The PDK used here is IHP SG13G2 with a modified .lib file: the timing, capacitance and power values were changed, while the .lef, .gds and wire RC files are unchanged. All results below are for the modified .lib, and differ from what the original PDK gives.

File: src/rtl/dff_n_mode_pkg.sv
// Shared op encoding for the multi-mode register.
package dff_n_mode_pkg;

    typedef logic [2:0] op_t;

    localparam op_t OP_HOLD = 3'b000;
    localparam op_t OP_LOAD = 3'b001;
    localparam op_t OP_INC  = 3'b010;
    localparam op_t OP_DEC  = 3'b011;
    localparam op_t OP_SHL  = 3'b100;
    localparam op_t OP_SHR  = 3'b101;
    localparam op_t OP_ROL  = 3'b110;
    localparam op_t OP_CLR  = 3'b111;

endpackage

File: src/rtl/dff_n_mode_next.sv
// Next-state function of the multi-mode register: pure combinational.
// Build option: DFF_N_MODE_SATURATE_EN makes INC/DEC saturate instead of wrap.
module dff_n_mode_next
    import dff_n_mode_pkg::*;
#(
    parameter int WIDTH = 4
) (
    input  op_t              op,
    input  logic [WIDTH-1:0] q,
    input  logic [WIDTH-1:0] d,
    input  logic             si,
    output logic [WIDTH-1:0] next_q,
    output logic             next_co
);

    // One-wider operand so the carry/borrow drops out of the top bit.
    localparam logic [WIDTH:0] ONE = {{WIDTH{1'b0}}, 1'b1};

    logic [WIDTH:0] inc_sum;
    logic [WIDTH:0] dec_dif;

    assign inc_sum = {1'b0, q} + ONE;
    assign dec_dif = {1'b0, q} - ONE;

    // Select the op result; HOLD/LOAD/CLR never produce a carry.
    always_comb begin
        next_q  = q;
        next_co = 1'b0;
        unique case (op)
            OP_HOLD: next_q = q;
            OP_LOAD: next_q = d;
            OP_INC: begin
                {next_co, next_q} = inc_sum;
`ifdef DFF_N_MODE_SATURATE_EN
                if (&q) next_q = q;
`endif
            end
            OP_DEC: begin
                {next_co, next_q} = dec_dif;
`ifdef DFF_N_MODE_SATURATE_EN
                if (q == '0) next_q = '0;
`endif
            end
            OP_SHL: begin
                next_q  = {q[WIDTH-2:0], si};
                next_co = q[WIDTH-1];
            end
            OP_SHR: begin
                next_q  = {si, q[WIDTH-1:1]};
                next_co = q[0];
            end
            OP_ROL: begin
                next_q  = {q[WIDTH-2:0], q[WIDTH-1]};
                next_co = q[WIDTH-1];
            end
            OP_CLR: next_q = '0;
            default: next_q = q;
        endcase
    end

endmodule

File: src/rtl/dff_n_mode_r.sv
// Parametrised multi-mode register (hold/load/inc/dec/shift/rotate/clear)
// with registered zero, carry-out and counter-running flags.
// Build option: DFF_N_MODE_SATURATE_EN (handled in dff_n_mode_next).
module dff_n_mode_r
    import dff_n_mode_pkg::*;
#(
    parameter int               WIDTH     = 4,
    parameter logic [WIDTH-1:0] RESET_VAL = '0
) (
    input  logic             clk,
    input  logic             reset_n,
    input  logic             en,
    input  op_t              op,
    input  logic [WIDTH-1:0] d,
    input  logic             si,
    output logic [WIDTH-1:0] q,
    output logic             zero,
    output logic             co,
    output logic             busy_dn
);

    logic [WIDTH-1:0] next_q;
    logic             next_co;
    logic             next_busy;

    dff_n_mode_next #(.WIDTH(WIDTH)) u_next (
        .op      (op),
        .q       (q),
        .d       (d),
        .si      (si),
        .next_q  (next_q),
        .next_co (next_co)
    );

    // busy_dn tracks a running down-counter; only DEC, LOAD and CLR touch it.
    // A saturated DEC yields next_q == 0, so it clears naturally.
    always_comb begin
        next_busy = busy_dn;
        if (op == OP_DEC)
            next_busy = |next_q;
        else if (op == OP_LOAD || op == OP_CLR)
            next_busy = 1'b0;
    end

    // State flops; zero is derived from next_q so it lands with q.
    always_ff @(posedge clk or negedge reset_n) begin
        if (!reset_n) begin
            q       <= RESET_VAL;
            zero    <= (RESET_VAL == '0);
            co      <= 1'b0;
            busy_dn <= 1'b0;
        end else if (en) begin
            q       <= next_q;
            zero    <= (next_q == '0);
            co      <= next_co;
            busy_dn <= next_busy;
        end
    end

endmodule

File: config.mk
export PLATFORM = ihp-sg13g2
export DESIGN_NAME = dff_n_mode_r
export DESIGN_NICKNAME = d
export VERILOG_FILES = /design/src/rtl/dff_n_mode_pkg.sv /design/src/rtl/dff_n_mode_next.sv /design/src/rtl/dff_n_mode_r.sv
export SDC_FILE = /design/constraint.sdc
export NUM_CORES = 1
export LEC_CHECK = 0
export BUFFER_PORTS_ARGS = -buffer_cell sg13g2_buf_2
export CORE_AREA = 24 24 87 90
export CTS_BUF_LIST = sg13g2_buf_4
export CTS_CLUSTER_DIAMETER = 40
export DETAILED_ROUTE_END_ITERATION = 16
export DIE_AREA = 0 0 111 114
export GPL_TIMING_DRIVEN = 0
export HOLD_SLACK_MARGIN = 0.05
export LIB_FILES = /design/modified/sg13g2_stdcell_typ_1p20V_25C.lib
export PLACE_DENSITY = 0.53
export SYNTH_ARGS = -nofsm -noshare
export SYNTH_HDL_FRONTEND = slang
export SYNTH_SLANG_ARGS = --single-unit
File: constraint.sdc
create_clock -name clk -period 1.25 [get_ports clk]
set_input_delay 0 -clock clk [delete_from_list [all_inputs] [get_ports clk]]
set_output_delay 0 -clock clk [all_outputs]
set_load 0.1 [all_outputs]
File: ihp-sg13g2_excerpts/config.mk
# Some lines of ihp-sg13g2/config.mk
# A value set with ?= is a default, which the design's own settings replace.
export DONT_USE_CELLS += \
sg13g2_lgcp_1 \
sg13g2_sighold \
sg13g2_slgcp_1 \
sg13g2_dfrbp_2
export MIN_ROUTING_LAYER    ?= Metal2
export MAX_ROUTING_LAYER    ?= Metal5
File: ihp-sg13g2_excerpts/tech.lef
# Some lines of ihp-sg13g2/lef/sg13g2_tech.lef
LAYER Metal1
  TYPE ROUTING ;
  DIRECTION HORIZONTAL ;
  PITCH 0.42 ;
  WIDTH 0.16 ;
END Metal1
LAYER Metal2
  TYPE ROUTING ;
  DIRECTION VERTICAL ;
  PITCH 0.48 ;
  WIDTH 0.20 ;
END Metal2
LAYER Metal3
  TYPE ROUTING ;
  DIRECTION HORIZONTAL ;
  PITCH 0.42 ;
  WIDTH 0.20 ;
END Metal3
LAYER Metal4
  TYPE ROUTING ;
  DIRECTION VERTICAL ;
  PITCH 0.48 ;
  WIDTH 0.20 ;
END Metal4
LAYER Metal5
  TYPE ROUTING ;
  DIRECTION HORIZONTAL ;
  PITCH 0.42 ;
  WIDTH 0.20 ;
END Metal5
# Some lines of ihp-sg13g2/lef/sg13g2_stdcell.lef
SITE CoreSite
  CLASS CORE ;
  SIZE 0.48 BY 3.78 ;
END CoreSite
File: ihp-sg13g2_excerpts/setRC.tcl
# Some lines of ihp-sg13g2/setRC.tcl
# Resistance in kohm and capacitance in pF, per um of wire. Final timing uses extracted values instead.
set_layer_rc -layer Metal2 -resistance 2.53519E-03 -capacitance 1.69121E-04
set_layer_rc -layer Metal3 -resistance 1.54329E-03 -capacitance 1.82832E-04
set_layer_rc -layer Metal4 -resistance 6.31424E-04 -capacitance 1.66454E-04
set_layer_rc -layer Metal5 -resistance 6.84051E-04 -capacitance 8.57431E-05
set_wire_rc -signal -resistance 2.07259E-03 -capacitance 1.73072E-04
set_wire_rc -clock -resistance 2.48603E-03 -capacitance 1.44812E-04
File: ihp-sg13g2_excerpts/modified/cells.lib
/* Modified .lib (not the original IHP SG13G2 values) */
/* Excerpt of the modified library that the flow read. It holds, for a selection of cell families,
   the type with the most total area after synthesis of run 1. It also covers part of the worst
   setup path after layout of run 1. Some of that path's arcs have their delay table, with only the
   index points near the path's slews and loads. Of an arc's conditions, only those that set its
   delay on the path are kept. Further tables are examples, with their first few index points only.
   Other cells, attributes and tables are omitted. */
/* /design/modified/sg13g2_stdcell_typ_1p20V_25C.lib (modified) */
library (sg13g2_stdcell_typ_1p20V_25C) {
  delay_model : table_lookup;
  capacitive_load_unit (1,pf);
  leakage_power_unit : "1pW";
  time_unit : "1ns";
  voltage_unit : "1V";
  nom_voltage : 1.2;
  power_lut_template (POWER_7x7ds1) {
    variable_1 : input_transition_time;
    variable_2 : total_output_net_capacitance;
  }
  lu_table_template (TIMING_DELAY_7x7ds1) {
    variable_1 : input_net_transition;
    variable_2 : total_output_net_capacitance;
  }
  power_lut_template (passive_POWER_7x1ds1) {
    variable_1 : input_transition_time;
  }
  cell (sg13g2_a21o_1) {
    area : 12.7008;
    pin (X) {
      direction : "output";
      function : "((A1*A2)+B1)";
      timing () {
        related_pin : "A1";
        timing_sense : positive_unate;
        timing_type : combinational;
        when : "!B1";
        cell_fall (TIMING_DELAY_7x7ds1) {
          index_1 ("0.0186, 0.0966, 0.174");
          index_2 ("0.001, 0.0234");
          values ( \
            "0.132525, 0.224165", \
            "0.175556, 0.268171", \
            "0.204484, 0.299637" \
          );
        }
      }
    }
    pin (A1) {
      direction : "input";
      capacitance : 0.00195666;
    }
    pin (A2) {
      direction : "input";
      capacitance : 0.00202128;
    }
    pin (B1) {
      direction : "input";
      capacitance : 0.00189477;
    }
  }
  cell (sg13g2_a21oi_1) {
    area : 9.072;
    cell_leakage_power : 109.898;
    pin (Y) {
      direction : "output";
      function : "!((A1*A2)+B1)";
      internal_power () {
        related_pin : "B1";
        rise_power (POWER_7x7ds1) {
          index_1 ("0.0186, 0.0966");
          index_2 ("0.001, 0.0234, 0.039");
          values ( \
            "0.00185202, 0.00222153, 0.00218744", \
            "0.00180293, 0.00201601, 0.00205567" \
          );
        }
      }
    }
    pin (A1) {
      direction : "input";
      capacitance : 0.00217002;
    }
    pin (A2) {
      direction : "input";
      capacitance : 0.00219563;
    }
    pin (B1) {
      direction : "input";
      capacitance : 0.00207237;
    }
  }
  cell (sg13g2_and2_1) {
    area : 9.072;
    cell_leakage_power : 189.902;
    pin (X) {
      direction : "output";
      function : "(A*B)";
      timing () {
        related_pin : "A";
        timing_sense : positive_unate;
        timing_type : combinational;
        cell_rise (TIMING_DELAY_7x7ds1) {
          index_1 ("0.0186, 0.0966");
          index_2 ("0.001, 0.0234, 0.039");
          values ( \
            "0.0861867, 0.175607, 0.232421", \
            "0.128033, 0.218719, 0.275434" \
          );
        }
      }
    }
    pin (A) {
      direction : "input";
      capacitance : 0.00236458;
    }
    pin (B) {
      direction : "input";
      capacitance : 0.00235859;
    }
  }
  cell (sg13g2_buf_1) {
    area : 7.2576;
    pin (X) {
      direction : "output";
      function : "A";
      timing () {
        related_pin : "A";
        timing_sense : positive_unate;
        timing_type : combinational;
        cell_fall (TIMING_DELAY_7x7ds1) {
          index_1 ("0.0966, 0.174");
          index_2 ("0.001, 0.0234, 0.039");
          values ( \
            "0.0709495, 0.117973, 0.146981", \
            "0.0874994, 0.135675, 0.164773" \
          );
        }
      }
    }
    pin (A) {
      direction : "input";
      capacitance : 0.00192388;
    }
  }
  cell (sg13g2_buf_8) {
    area : 23.5872;
    cell_leakage_power : 1004.4;
    pin (X) {
      direction : "output";
      function : "A";
    }
    pin (A) {
      direction : "input";
      capacitance : 0.00728091;
    }
  }
  cell (sg13g2_dfrbpq_1) {
    area : 48.9888;
    cell_leakage_power : 862.772;
    pin (Q) {
      direction : "output";
      function : "IQ";
    }
    pin (CLK) {
      direction : "input";
      capacitance : 0.00282507;
      internal_power () {
        rise_power (passive_POWER_7x1ds1) {
          index_1 ("0.0186, 0.0966");
          values ( \
            "0.0113782, 0.0109803" \
          );
        }
      }
    }
    pin (D) {
      direction : "input";
      capacitance : 0.00144801;
    }
    pin (RESET_B) {
      direction : "input";
      capacitance : 0.00518839;
    }
    ff (IQ,IQN) {
      clear : "RESET_B'";
      clocked_on : "CLK";
      next_state : "D";
    }
  }
  cell (sg13g2_dfrbpq_2) {
    area : 50.8032;
    pin (Q) {
      direction : "output";
      function : "IQ";
      timing () {
        related_pin : "CLK";
        timing_sense : non_unate;
        timing_type : rising_edge;
        cell_rise (TIMING_DELAY_7x7ds1) {
          index_1 ("0.0186, 0.0966");
          index_2 ("0.001, 0.0468");
          values ( \
            "0.147382, 0.210536", \
            "0.180425, 0.243571" \
          );
        }
      }
    }
    pin (CLK) {
      direction : "input";
      capacitance : 0.00283464;
    }
    pin (D) {
      direction : "input";
      capacitance : 0.00145175;
    }
    pin (RESET_B) {
      direction : "input";
      capacitance : 0.00523333;
    }
    ff (IQ,IQN) {
      clear : "RESET_B'";
      clocked_on : "CLK";
      next_state : "D";
    }
  }
  cell (sg13g2_inv_1) {
    area : 5.4432;
    cell_leakage_power : 78.124;
    pin (Y) {
      direction : "output";
      function : "!(A)";
      timing () {
        related_pin : "A";
        timing_sense : negative_unate;
        timing_type : combinational;
        cell_rise (TIMING_DELAY_7x7ds1) {
          index_1 ("0.0186, 0.0966, 0.174");
          index_2 ("0.001, 0.0234, 0.039");
          values ( \
            "0.0178913, 0.0738603, 0.111479", \
            "0.0346551, 0.11082, 0.149938", \
            "0.0430296, 0.140096, 0.183776" \
          );
        }
      }
    }
    pin (A) {
      direction : "input";
      capacitance : 0.00266673;
    }
  }
  cell (sg13g2_mux2_2) {
    area : 19.9584;
    cell_leakage_power : 321.664;
    pin (X) {
      direction : "output";
      function : "(!S*A0)+(S*A1)";
      timing () {
        related_pin : "A0";
        timing_sense : positive_unate;
        timing_type : combinational;
        cell_rise (TIMING_DELAY_7x7ds1) {
          index_1 ("0.0186, 0.0966, 0.174");
          index_2 ("0.001, 0.0468, 0.078");
          values ( \
            "0.0927117, 0.172795, 0.218333", \
            "0.13152, 0.212064, 0.257527", \
            "0.159713, 0.241948, 0.287397" \
          );
        }
      }
    }
    pin (A0) {
      direction : "input";
      capacitance : 0.00227311;
    }
    pin (A1) {
      direction : "input";
      capacitance : 0.00235772;
    }
    pin (S) {
      direction : "input";
      capacitance : 0.00413459;
    }
  }
  cell (sg13g2_nand4_1) {
    area : 10.8864;
    cell_leakage_power : 98.8975;
    pin (Y) {
      direction : "output";
      function : "!(A*B*C*D)";
      timing () {
        related_pin : "B";
        timing_sense : negative_unate;
        timing_type : combinational;
        cell_fall (TIMING_DELAY_7x7ds1) {
          index_1 ("0.0186, 0.0966, 0.174");
          index_2 ("0.001, 0.0234");
          values ( \
            "0.0975758, 0.341401", \
            "0.133033, 0.385278", \
            "0.158284, 0.426885" \
          );
        }
      }
    }
    pin (A) {
      direction : "input";
      capacitance : 0.00235424;
    }
    pin (B) {
      direction : "input";
      capacitance : 0.00246848;
    }
    pin (C) {
      direction : "input";
      capacitance : 0.00248384;
    }
    pin (D) {
      direction : "input";
      capacitance : 0.00245946;
    }
  }
  cell (sg13g2_nor2_2) {
    area : 10.8864;
    pin (Y) {
      direction : "output";
      function : "!(A+B)";
      timing () {
        related_pin : "A";
        timing_sense : negative_unate;
        timing_type : combinational;
        cell_fall (TIMING_DELAY_7x7ds1) {
          index_1 ("0.0186, 0.0966");
          index_2 ("0.001, 0.0234, 0.039");
          values ( \
            "0.0245906, 0.0528496, 0.0711264", \
            "0.0508455, 0.0956446, 0.118238" \
          );
        }
      }
    }
    pin (A) {
      direction : "input";
      capacitance : 0.00620955;
    }
    pin (B) {
      direction : "input";
      capacitance : 0.00599662;
    }
  }
  cell (sg13g2_nor2b_1) {
    area : 9.072;
    cell_leakage_power : 213.623;
    pin (Y) {
      direction : "output";
      function : "!(A+!B_N)";
      internal_power () {
        related_pin : "B_N";
        rise_power (POWER_7x7ds1) {
          index_1 ("0.0186, 0.0966, 0.174");
          index_2 ("0.001, 0.0234, 0.039");
          values ( \
            "0.00397291, 0.00412521, 0.00411434", \
            "0.0038822, 0.00407714, 0.00416244", \
            "0.00385183, 0.00403088, 0.0040371" \
          );
        }
      }
    }
    pin (A) {
      direction : "input";
      capacitance : 0.00312812;
    }
    pin (B_N) {
      direction : "input";
      capacitance : 0.00242455;
    }
  }
  cell (sg13g2_o21ai_1) {
    area : 9.072;
    cell_leakage_power : 111.443;
    pin (Y) {
      direction : "output";
      function : "!((A1+A2)*B1)";
      timing () {
        related_pin : "A1";
        timing_sense : negative_unate;
        timing_type : combinational;
        cell_rise (TIMING_DELAY_7x7ds1) {
          index_1 ("0.0186, 0.0966");
          index_2 ("0.001, 0.0234");
          values ( \
            "0.0614942, 0.205737", \
            "0.0877204, 0.235549" \
          );
        }
      }
    }
    pin (A1) {
      direction : "input";
      capacitance : 0.0023938;
    }
    pin (A2) {
      direction : "input";
      capacitance : 0.00237183;
    }
    pin (B1) {
      direction : "input";
      capacitance : 0.00227884;
    }
  }
  cell (sg13g2_or2_1) {
    area : 9.072;
    cell_leakage_power : 140.172;
    pin (X) {
      direction : "output";
      function : "(A+B)";
      timing () {
        related_pin : "A";
        timing_sense : positive_unate;
        timing_type : combinational;
        cell_rise (TIMING_DELAY_7x7ds1) {
          index_1 ("0.0186, 0.0966, 0.174");
          index_2 ("0.001, 0.0234");
          values ( \
            "0.05073, 0.110107", \
            "0.0841774, 0.144025", \
            "0.105747, 0.166378" \
          );
        }
      }
    }
    pin (A) {
      direction : "input";
      capacitance : 0.00249344;
    }
    pin (B) {
      direction : "input";
      capacitance : 0.00232009;
    }
  }
  cell (sg13g2_xor2_1) {
    area : 14.5152;
    cell_leakage_power : 170.032;
    pin (X) {
      direction : "output";
      function : "(A^B)";
      timing () {
        related_pin : "B";
        timing_sense : positive_unate;
        timing_type : combinational;
        when : "!A";
        cell_rise (TIMING_DELAY_7x7ds1) {
          index_1 ("0.0966, 0.174");
          index_2 ("0.001, 0.0234");
          values ( \
            "0.130596, 0.291308", \
            "0.156786, 0.317591" \
          );
        }
      }
    }
    pin (A) {
      direction : "input";
      capacitance : 0.00563036;
    }
    pin (B) {
      direction : "input";
      capacitance : 0.0050329;
    }
  }
}
The following results are with the modified .lib, not the original.
======== The excerpt's cells in the synthesized netlist of run 1 ========
cells by type
  cell              count  total area (sq um)
  dfrbpq_1          7      342.9
  a21oi_1           12     108.9
  nor2b_1           6      54.4
  a21o_1            4      50.8
  inv_1             9      49.0
  buf_8             2      47.2
  o21ai_1           5      45.4
  mux2_2            2      39.9
  and2_1            4      36.3
  nand4_1           3      32.7
  xor2_1            1      14.5
  or2_1             1      9.1
  buf_1             1      7.3
  other types (10)  28     292.0
  total             85     1,130.3

======== Worst setup path after layout of run 1, arc by arc ========
Extracted parasitics: loads include the wires, and delays are computed at the effective capacitance, not at the whole load.
start of the path
  path kind ............................... reg2reg
  clock arrival at the launching flip-flop .. 0.1285 ns
arc by arc
  cell      arc     transitions  input wire delay (ns)  input transition (ns)  fanout  output load (pF)  arc delay (ns)  arrival at the output (ns)
  dfrbpq_2  CLK->Q  rise->rise   0.0000                 0.0270                 2       0.0222            0.1801          0.3086
  buf_16    A->X    rise->rise   0.0003                 0.0502                 7       0.0328            0.0643          0.3732
  nor2_2    A->Y    rise->fall   0.0001                 0.0193                 1       0.0026            0.0269          0.4002
  a22oi_1   A2->Y   fall->rise   0.0000                 0.0162                 1       0.0076            0.1421          0.5422
  xor2_1    B->X    rise->rise   0.0001                 0.1458                 1       0.0041            0.1695          0.7118
  a21o_1    A2->X   rise->rise   0.0000                 0.0790                 2       0.0066            0.1847          0.8966
  nand4_1   B->Y    rise->fall   0.0001                 0.0652                 1       0.0028            0.1392          1.0358
  buf_1     A->X    fall->fall   0.0000                 0.1359                 2       0.0070            0.0920          1.1278
  a21o_1    A1->X   fall->fall   0.0001                 0.0283                 1       0.0023            0.1432          1.2710
end of the path
  arrival time ............................ 1.2710 ns
  data required time ...................... 1.2786 ns
  slack ................................... 0.0076 ns

The following results are with the modified .lib, not the original.
==> results of run 1 <==
==> registers in the layout, indices dropped and copies added (netlist names) <==
register	count
co	1
q	4
zero	1
busy_dn	1
==> worst register-to-register path: cells and delay by family (launching register included) <==
family          cells  stage delay, ns
flops               1            0.18
simple gates        2            0.17
buf+inv             2            0.15
xor+xnor            1            0.17
compound gates      3            0.46
==> Yosys cell counts, drive strengths merged <==
| cell | instances | area, um2 |
|---|---|---|
| a21oi | 12 | 109 |
| inv | 9 | 49.0 |
| dfrbpq | 7 | 343 |
| nor2 | 7 | 50.8 |
| buf | 6 | 98.0 |
| nor2b | 6 | 54.4 |
| o21ai | 5 | 45.4 |
| a21o | 4 | 50.8 |
| and2 | 4 | 36.3 |
| mux2 | 4 | 76.2 |
| a22oi | 3 | 32.5 |
| nand2b | 3 | 27.2 |
| nand3 | 3 | 27.2 |
| nand4 | 3 | 32.7 |
| a221oi | 2 | 29.0 |
| nand2 | 2 | 14.5 |
| nor4 | 2 | 21.8 |
| nor3 | 1 | 9.07 |
| or2 | 1 | 9.07 |
| xor2 | 1 | 14.5 |
==> routing by layer <==
metal | part of all wire | up-vias | GRT usage
Metal5 | 0 | - | 0
Metal4 | 0.030 | 0 | 0
Metal3 | 0.34 | 16 | 0.0423
Metal2 | 0.63 | 291 | 0.0949
Metal1 | - | 369 | -
==> power by group <==
part,internal [mW],total [mW],switching (mW)
Sequential,0.355,0.378,0.0228
Clock,0.145,0.199,0.0536
Combinational,0.158,0.376,0.218
Total,0.658,0.953,0.294
==> per-stage QoR <==
step | setup TNS [ns] | utilization
after floorplan | -0.175 | -
after global placement | -0.169 | 0.340
after detailed placement | -0.388 | 0.351
after CTS | -0.0238 | 0.388
after global routing | -0.162 | 0.397
final | 0 | 0.397
==> cell families after synthesis <==
group	share of synthesized area
and+or+nand+nor	0.250
AOI/OAI and AO/OA	0.236
buffers and inverters	0.130
DFF	0.303
muxes	0.0674
xor gates and xnor gates	0.0128
==> worst paths after layout <==
check | from | to | slack [ns] | depth (start not counted)
worst max-delay path | q[0]$_DFFE_PN0P_ | busy_dn$_DFFE_PN0P_ | 0.008 | 8
worst min-delay path | en | q[0]$_DFFE_PN0P_ | 0.06 | 2
worst max register to register | q[0]$_DFFE_PN0P_ | busy_dn$_DFFE_PN0P_ | 0.008 | 8
worst min register to register | co$_DFFE_PN0P_ | co$_DFFE_PN0P_ | 0.29 | 2
max in group asynchronous | reset_n | zero$_DFFE_PN1P_ | 1.16 | 1
min in group asynchronous | reset_n | q[2]$_DFFE_PN0P_ | 0.07 | 1
==> final cells by class <==
class	count	area, um2
Sequential cell	7	350
Fill cell	270	2290
Clock buffer	4	58.1
Buffer	4	59.9
Inverter	9	49.0
Timing Repair Buffer	34	330
Multi-Input combinational cell	63	664
==> timing repair <==
item / in CTS / in global routing
setup buffers: 9 / 3
endpoints found under the hold margin: 0 / 0
setup endpoints to repair: 2 / 2
gates resized for setup: 10 / 2
pin swaps: 6 / 8
==> flow_metrics.tcl, run 1 <==
set metrics [dict create \
    timing.final.crit_period_ns 1.24 \
    final_common_cell "sg13g2_buf_1" \
    cell_area_after_layout_um2 1510 \
    period_share 0.994 \
    fp.dieArea_um2 12700 \
    grt_pass1_vias 705 \
    post_synth.cell_area_avg_um2 13.3 \
    placement.io_buffers 16 \
    synth-warning-count 1 \
    drive_above_1_share 0.298 \
    post-layout-total-power_uw 953 \
    num_rows 16 \
    slew_headroom 0.909 \
    setup_viol_count_final 0 \
    clk_pin_slew_worst_paths_ns 0.03 \
    routed_wirelength_um 2800 \
    die_w_um 111 \
    detailedRoute.firstIterationViolations 61 \
    ioPinCount 18 \
    cpMaxStageDelayCell "sg13g2_dfrbpq_2" \
    initial_utilization 0.297 \
    clockRootBuffer "sg13g2_buf_4" \
    maxCapViolCount 0 \
    route.detailed.vias_per_inst 5.59 \
    fp.dieH_um 114 \
    grt_max_degree 9 \
    postLayoutSetupSlackWorst_ns 0.00755 \
    htreeDepth 1 \
    status "finished, final reports clean" \
    instances_no_fill 121 \
    vdd_drop_max_uv 2630 \
    tightestPinTransition_ns 0.229 \
    post-place-cells 107 \
    place_area_um2 1340 \
    wl_metal3_um 962 \
    core_area_um2 3800 \
    mostFrequentLayoutCells "sg13g2_buf_1 (17), sg13g2_buf_2 (16), sg13g2_a21oi_1 (11)" \
    setup.worst_path.start_class "register" \
    worstPathCellList "buf_16 > nor2_2 > a22oi_1 > xor2_1 > a21o_1 > nand4_1 > buf_1 > a21o_1" \
    clk_path_buf_depth 2 \
    nWellTaps 0 \
    synth.ff_latch_count 7 \
    areaGrowthSynthToFinish_pct 33.7 \
    power_density_nw_per_um2 630 \
    pre_cts_ws_ns -0.206 \
    finalMaxSlewViolations 0 \
    rsz_0062_raised_after_global_routing "true" \
    synthCells 85 \
    synth_fp_nets 96 \
    cts-hold-fix-buffers 0 \
    crit_required_ns 1.28 \
    critical-path-max-stage-delay_ns 0.18 \
    fin_worst_hold_slack_ns 0.0566 \
    mappedNetlistArea_um2 1130 \
    worstSetupEndpointType "register" \
    final_hold_viol_count 0 \
    ant_nets 0 \
    synthDistinctLibCells 23 \
    crit_arrival_ns 1.27 \
    grtUsageTotal 0.0325 \
    critPathTopFamily "compound AO/OA/AOI/OAI gates" \
    critical_path.n_buffers_inverters 2 \
    cts_sinks 7 \
    cpMostUsedCell "sg13g2_a21o_1" \
    maximum_clock_frequency_mhz 805 \
    crit_path_max_fanout 7 \
    tritoncts.num_buffers 3 \
    detail_route.wl_per_cell_um 23.2 \
    min_path_type "primary input to register" \
    hpwl_detailed_um 2240 \
    metal4WireLength_um 83 \
    finish.net_count 133 \
    drc 0 \
    route.layer.metal2.wl_um 1760 \
    grt_antenna_before_repair 0 \
    static_leakage_nw 191 \
    seq_area_frac_synth 0.303 \
    grt_first_pass_wirelength_um 4520 \
    drt_pass1_iterations 4 \
    skew_final_ns 0.00259 \
    tritoncts_clock_tree "done" \
    clock_latency_ns 0.13 \
    place.gp.congestion 0.482 \
    via_count 676 \
    max_fanout_violation_count 0 \
    grt_remaining_overflow 0 \
    worstSetupPathType "register to register" \
    antennaDiodeCount 0 \
]
No activity file was read; power rests on OpenSTA's default activity.
==> run 2: changes to the inputs <==
Settings changed: ABC_AREA set to 1, PLACE_DENSITY 0.53 to 0.54, SYNTH_HIERARCHICAL set to 1.
The following results are with the modified .lib, not the original.
==> flow_metrics.tcl, run 2 <==
set metrics [dict create \
    status "finished, final reports clean" \
    post-place-cells 113 \
    cpMaxStageDelayCell "sg13g2_dfrbpq_1" \
    power_density_nw_per_um2 905 \
    fin_worst_hold_slack_ns 0.0723 \
    setup_viol_count_final 0 \
    mostFrequentLayoutCells "sg13g2_o21ai_1 (17), sg13g2_buf_2 (16), sg13g2_inv_1 (13), sg13g2_nor2_1 (13), sg13g2_nand2_1 (10)" \
    pre_cts_ws_ns 0.148 \
    power_frac_seq 0.375 \
    setup.worst_path.start_class "register" \
    ys_top_cells_by_area "sg13g2_dfrbpq_1 (29%), sg13g2_o21ai_1 (13%), sg13g2_nor2_1 (7.9%)" \
    max_fanout_violation_count 0 \
    synthDistinctLibCells 16 \
    clk_path_buf_depth 2 \
    ioPinCount 18 \
    clockRootBuffer "sg13g2_buf_4" \
    finalMaxSlewViolations 0 \
    grt_first_pass_wirelength_um 3920 \
    synthCells 97 \
    crit_arrival_ns 1.09 \
    synth_fp_nets 108 \
    postLayoutCoreUtil 0.372 \
    skew_final_ns 0.000577 \
    worstSetupPathType "register to register" \
    timing.final.crit_period_ns 1.07 \
    clockPowerShare 0.151 \
    switching_component_of_the_power_uw 536 \
    grt_max_degree 9 \
    grtUsageTotal 0.0276 \
    critical-path-max-stage-delay_ns 0.23 \
    instances_no_fill 118 \
    fp.dieH_um 114 \
    library_cell_occupying_the_most_area_in_the_post_synthesis_netlist "sg13g2_dfrbpq_1" \
    cts_sinks 7 \
    slew_headroom 0.928 \
    synth.most_common_cell "sg13g2_o21ai_1" \
    post-layout-total-power_mw 1.28 \
    critical_path.n_buffers_inverters 2 \
    drc 0 \
    grt_remaining_overflow 0 \
    p_int_uw 743 \
    detail_route.wl_per_cell_um 20.4 \
    initial_utilization 0.313 \
    routed_wirelength_um 2410 \
    tightestPinTransition_ns 0.180 \
    maximum_clock_frequency_mhz 937 \
    final_common_cell "sg13g2_o21ai_1" \
    switching_share 0.419 \
    postLayoutSetupSlackWorst_ns 0.183 \
    route.detailed.vias_per_inst 5.14 \
    nWellTaps 0 \
    cell_area_after_layout_um2 1410 \
    final_hold_viol_count 0 \
    finish.net_count 130 \
    critPathTopFamily "simple AND/OR/NAND/NOR gates" \
    rsz_0062_raised_after_global_routing "false" \
    placement.io_buffers 16 \
    static_leakage_nw 199 \
    num_rows 16 \
    htreeDepth 1 \
    period_share 0.854 \
    post-cts-setup-buffers 0 \
    comb_pwr_share 0.474 \
    post_synth.cell_area_avg_um2 12.3 \
    tritoncts_clock_tree "done" \
    clk_pin_slew_worst_paths_ns 0.03 \
    min_path_type "primary input to asynchronous set/reset pin" \
    vdd_drop_max_uv 3290 \
    grt_antenna_before_repair 0 \
    synth_top_area_frac 0.288 \
    drive_above_1_share 0.322 \
    crit_path_max_fanout 7 \
    ant_nets 0 \
    synth-warning-count 4 \
    clock_latency_ns 0.13 \
    fp.dieArea_um2 12700 \
    place_area_um2 1340 \
    tritoncts.num_buffers 3 \
    crit_required_ns 1.28 \
    detailedRoute.firstIterationViolations 39 \
    synth.top_cells.by_count "sg13g2_o21ai_1 (17), sg13g2_inv_1 (13), sg13g2_nor2_1 (13)" \
    worst-r2r-setup-slack_ns 0.18 \
    core_area_um2 3800 \
    seq_area_frac_synth 0.288 \
    synth-main-ff-cell "sg13g2_dfrbpq_1" \
    maxCapViolCount 0 \
    antennaDiodeCount 0 \
    top_register "q" \
    finalSetupTns_ns 0 \
    cpMostUsedCell "sg13g2_o21ai_1" \
    hpwl_detailed_um 2020 \
    place.gp.congestion 0.473 \
    die_w_um 111 \
    worstPathCellList "inv_2 > nor3_2 > o21ai_1 > o21ai_1 > nand2_1 > nor2_1 > inv_1 > o21ai_1 > o21ai_1" \
    grt_pass1_vias 629 \
    drt_pass1_iterations 4 \
    areaGrowthSynthToFinish_pct 18.6 \
    max_reg_flops 4 \
    worstSetupEndpointType "register" \
    via_count 607 \
    synth.ff_latch_count 7 \
    mappedNetlistArea_um2 1190 \
]
==> run 2: worst reg2reg max path, delay by kind of cell, from the launching register on <==
family / cells / stage delay, ns
and+or+nand+nor: 3 / 0.35
AOI/OAI and AO/OA: 4 / 0.30
DFF: 1 / 0.23
buffers and inverters: 2 / 0.10
==> run 2: worst paths after layout <==
path	endpoint	cells past startpoint	from
max in group asynchronous	q[2]$_DFFE_PN0P_	1	reset_n
max	zero$_DFFE_PN1P_	9	q[2]$_DFFE_PN0P_
max reg2reg	zero$_DFFE_PN1P_	9	q[2]$_DFFE_PN0P_
min in group clk	busy_dn$_DFFE_PN0P_	5	op[0]
min	q[0]$_DFFE_PN0P_	1	reset_n
min reg2reg	zero$_DFFE_PN1P_	2	zero$_DFFE_PN1P_
==> run 2: kinds of logic after synthesis <==
logic type      Yosys count  share of synthesized area
simple gates             46                      0.350
buf+inv                  19                      0.134
flops                     7                      0.288
compound gates           20                      0.152
mux                       5                     0.0761
==> run 2: metal layers <==
layer / wire length, um / vias to the layer above / global-route usage
Metal2: 1470 / 242 / 0.0798
Metal5: 0 / - / 0
Metal4: 25 / 0 / 0
Metal1: - / 358 / -
Metal3: 919 / 7 / 0.0367
==> run 2: what timing repair did <==
item | 4_1_cts | 5_1_grt
endpoints found under the setup margin | 0 | 2
hold buffers | 1 | 0
hold endpoints to repair | 1 | 0
gates resized for setup | 0 | 1
==> run 2: layout make-up <==
| cell class | count | area [um2] |
|---|---|---|
| fill | 266 | 2390 |
| multi-input combinational | 71 | 689 |
| sequential | 7 | 345 |
| timing repair buffer | 17 | 161 |
| inverter | 18 | 114 |
| clock buffer | 4 | 58.1 |
| buffer | 1 | 45.4 |
==> run 2: power by group through the flow <==
stage	registers, mW	clock network, mW	logic (mW)
after floorplan	0.684	0	0.255
after global placement	0.480	0	0.610
after detailed placement	0.481	0	0.606
final	0.480	0.193	0.606
after global routing	0.494	0.207	0.660
after CTS	0.481	0.196	0.611
==> run 3: changes to the inputs <==
Settings changed: CTS_BUF_LIST sg13g2_buf_4 to unset.
The following results are with the modified .lib, not the original.
==> flow_metrics.tcl, run 3 (synthesized netlist as in run 2, its figures left out) <==
set metrics [dict create \
    areaGrowthSynthToFinish_pct 17.2 \
    routed_wirelength_um 2420 \
    worstSetupPathType "register to register" \
    place.gp.congestion 0.473 \
    nWellTaps 0 \
    tritoncts.num_buffers 3 \
    drt_pass1_iterations 4 \
    finalMaxSlewViolations 0 \
    fp.dieArea_um2 12700 \
    crit_arrival_ns 1.08 \
    mostFrequentLayoutCells "sg13g2_buf_2 (19), sg13g2_o21ai_1 (17), sg13g2_inv_1 (13), sg13g2_nor2_1 (13), sg13g2_nand2_1 (10)" \
    final_hold_viol_count 0 \
    skew_final_ns 0.00157 \
    grt_remaining_overflow 0 \
    clk_pin_slew_worst_paths_ns 0.04 \
    grt_pass1_vias 629 \
    postLayoutCoreUtil 0.367 \
    ant_nets 0 \
    power_density_nw_per_um2 878 \
    antennaDiodeCount 0 \
    finalSetupTns_ns 0 \
    setup.worst_path.start_class "register" \
    grt_first_pass_wirelength_um 3940 \
    grt_antenna_before_repair 0 \
    tritoncts_clock_tree "done" \
    cts_sinks 7 \
    vdd_drop_max_uv 1590 \
    maximum_clock_frequency_mhz 937 \
    clk_path_buf_depth 2 \
    detail_route.wl_per_cell_um 20.5 \
    slew_headroom 0.928 \
    clockRootBuffer "sg13g2_buf_2" \
    crit_path_max_fanout 7 \
    crit_required_ns 1.27 \
    die_w_um 111 \
    detailedRoute.firstIterationViolations 39 \
    status "finished, final reports clean" \
    final_common_cell "sg13g2_buf_2" \
    maxCapViolCount 0 \
    initial_utilization 0.313 \
    setup_viol_count_final 0 \
    rsz_0062_raised_after_global_routing "false" \
    htreeDepth 1 \
    drive_above_1_share 0.322 \
    worstSetupEndpointType "register" \
    route.detailed.vias_per_inst 5.17 \
    grtUsageTotal 0.0281 \
    max_fanout_violation_count 0 \
    min_path_type "primary input to asynchronous set/reset pin" \
    via_count 610 \
    placement.io_buffers 16 \
    num_rows 16 \
    tightestPinTransition_ns 0.180 \
    post-cts-setup-buffers 0 \
    max_reg_flops 4 \
    fill_cells 267 \
    fp.dieH_um 114 \
    ioPinCount 18 \
    clock_latency_ns 0.12 \
    drc 0 \
    top_register "q" \
    grt_max_degree 9 \
    hpwl_detailed_um 2020 \
    finish.net_count 130 \
    core_area_um2 3800 \
    static_leakage_nw 200 \
    period_share 0.853 \
    timing.final.crit_period_ns 1.07 \
]
[run 3: final timing paths]
check                                      end  slack [ns]             start  depth (start not counted)
max                           zero$_DFFE_PN1P_        0.18  q[1]$_DFFE_PN0P_                          9
min                           q[0]$_DFFE_PN0P_        0.08           reset_n                          1
max reg2reg                   zero$_DFFE_PN1P_        0.18  q[1]$_DFFE_PN0P_                          9
min reg2reg                   zero$_DFFE_PN1P_        0.27  zero$_DFFE_PN1P_                          2
max in group asynchronous       co$_DFFE_PN0P_        1.15           reset_n                          1
min in group clk           busy_dn$_DFFE_PN0P_        0.13             op[0]                          5
[run 3: worst max-delay path: stages, from the launching register on]
cell,delay [ns]
sg13g2_dfrbpq_1,0.23
sg13g2_inv_2,0.07
sg13g2_nor3_2,0.16
sg13g2_o21ai_1,0.07
sg13g2_o21ai_1,0.08
sg13g2_nand2_1,0.11
sg13g2_nor2_1,0.08
sg13g2_inv_1,0.04
sg13g2_o21ai_1,0.09
sg13g2_o21ai_1,0.05
[run 3: where the power goes]
part           internal [mW]  switching [mW]
registers              0.415          0.0631
clock network         0.0949          0.0466
logic                  0.182           0.424
[run 3: per-layer routing]
| layer | track usage | up-vias | wire (um) |
|---|---|---|---|
| Metal5 | 0 | - | 0 |
| Metal4 | 0 | 0 | 25 |
| Metal3 | 0.0384 | 7 | 919 |
| Metal2 | 0.0798 | 247 | 1470 |
| Metal1 | - | 356 | - |
[run 3: per-stage QoR]
stage	total power [mW]	hold WS [ns]	cell area, um2	std cells	setup slack [ns]
2_1_floorplan	0.940	0.0854	1190	97	0.00720
3_3_place_gp	1.09	0.121	1340	113	0.143
3_5_place_dp	1.09	0.124	1340	113	0.148
4_1_cts	1.23	0.0847	1400	118	0.132
5_1_grt	1.31	0.0778	1400	118	0.0118
6_report	1.23	0.0824	1400	118	0.183
[run 3: what timing repair did]
| item | 4_1_cts | 5_1_grt |
|---|---|---|
| hold buffers | 1 | 0 |
| hold endpoints to repair | 1 | 0 |
| resized for setup | 0 | 1 |
| setup endpoints to repair | 0 | 2 |
[run 3: layout make-up]
type | count | area, um2 | share of cell area
Inverter | 18 | 114 | 0.0818
Buffer | 1 | 45.4 | 0.0325
Timing Repair Buffer | 17 | 161 | 0.116
Sequential cell | 7 | 345 | 0.247
Multi-Input combinational cell | 71 | 689 | 0.494
Clock buffer | 4 | 41.7 | 0.0299
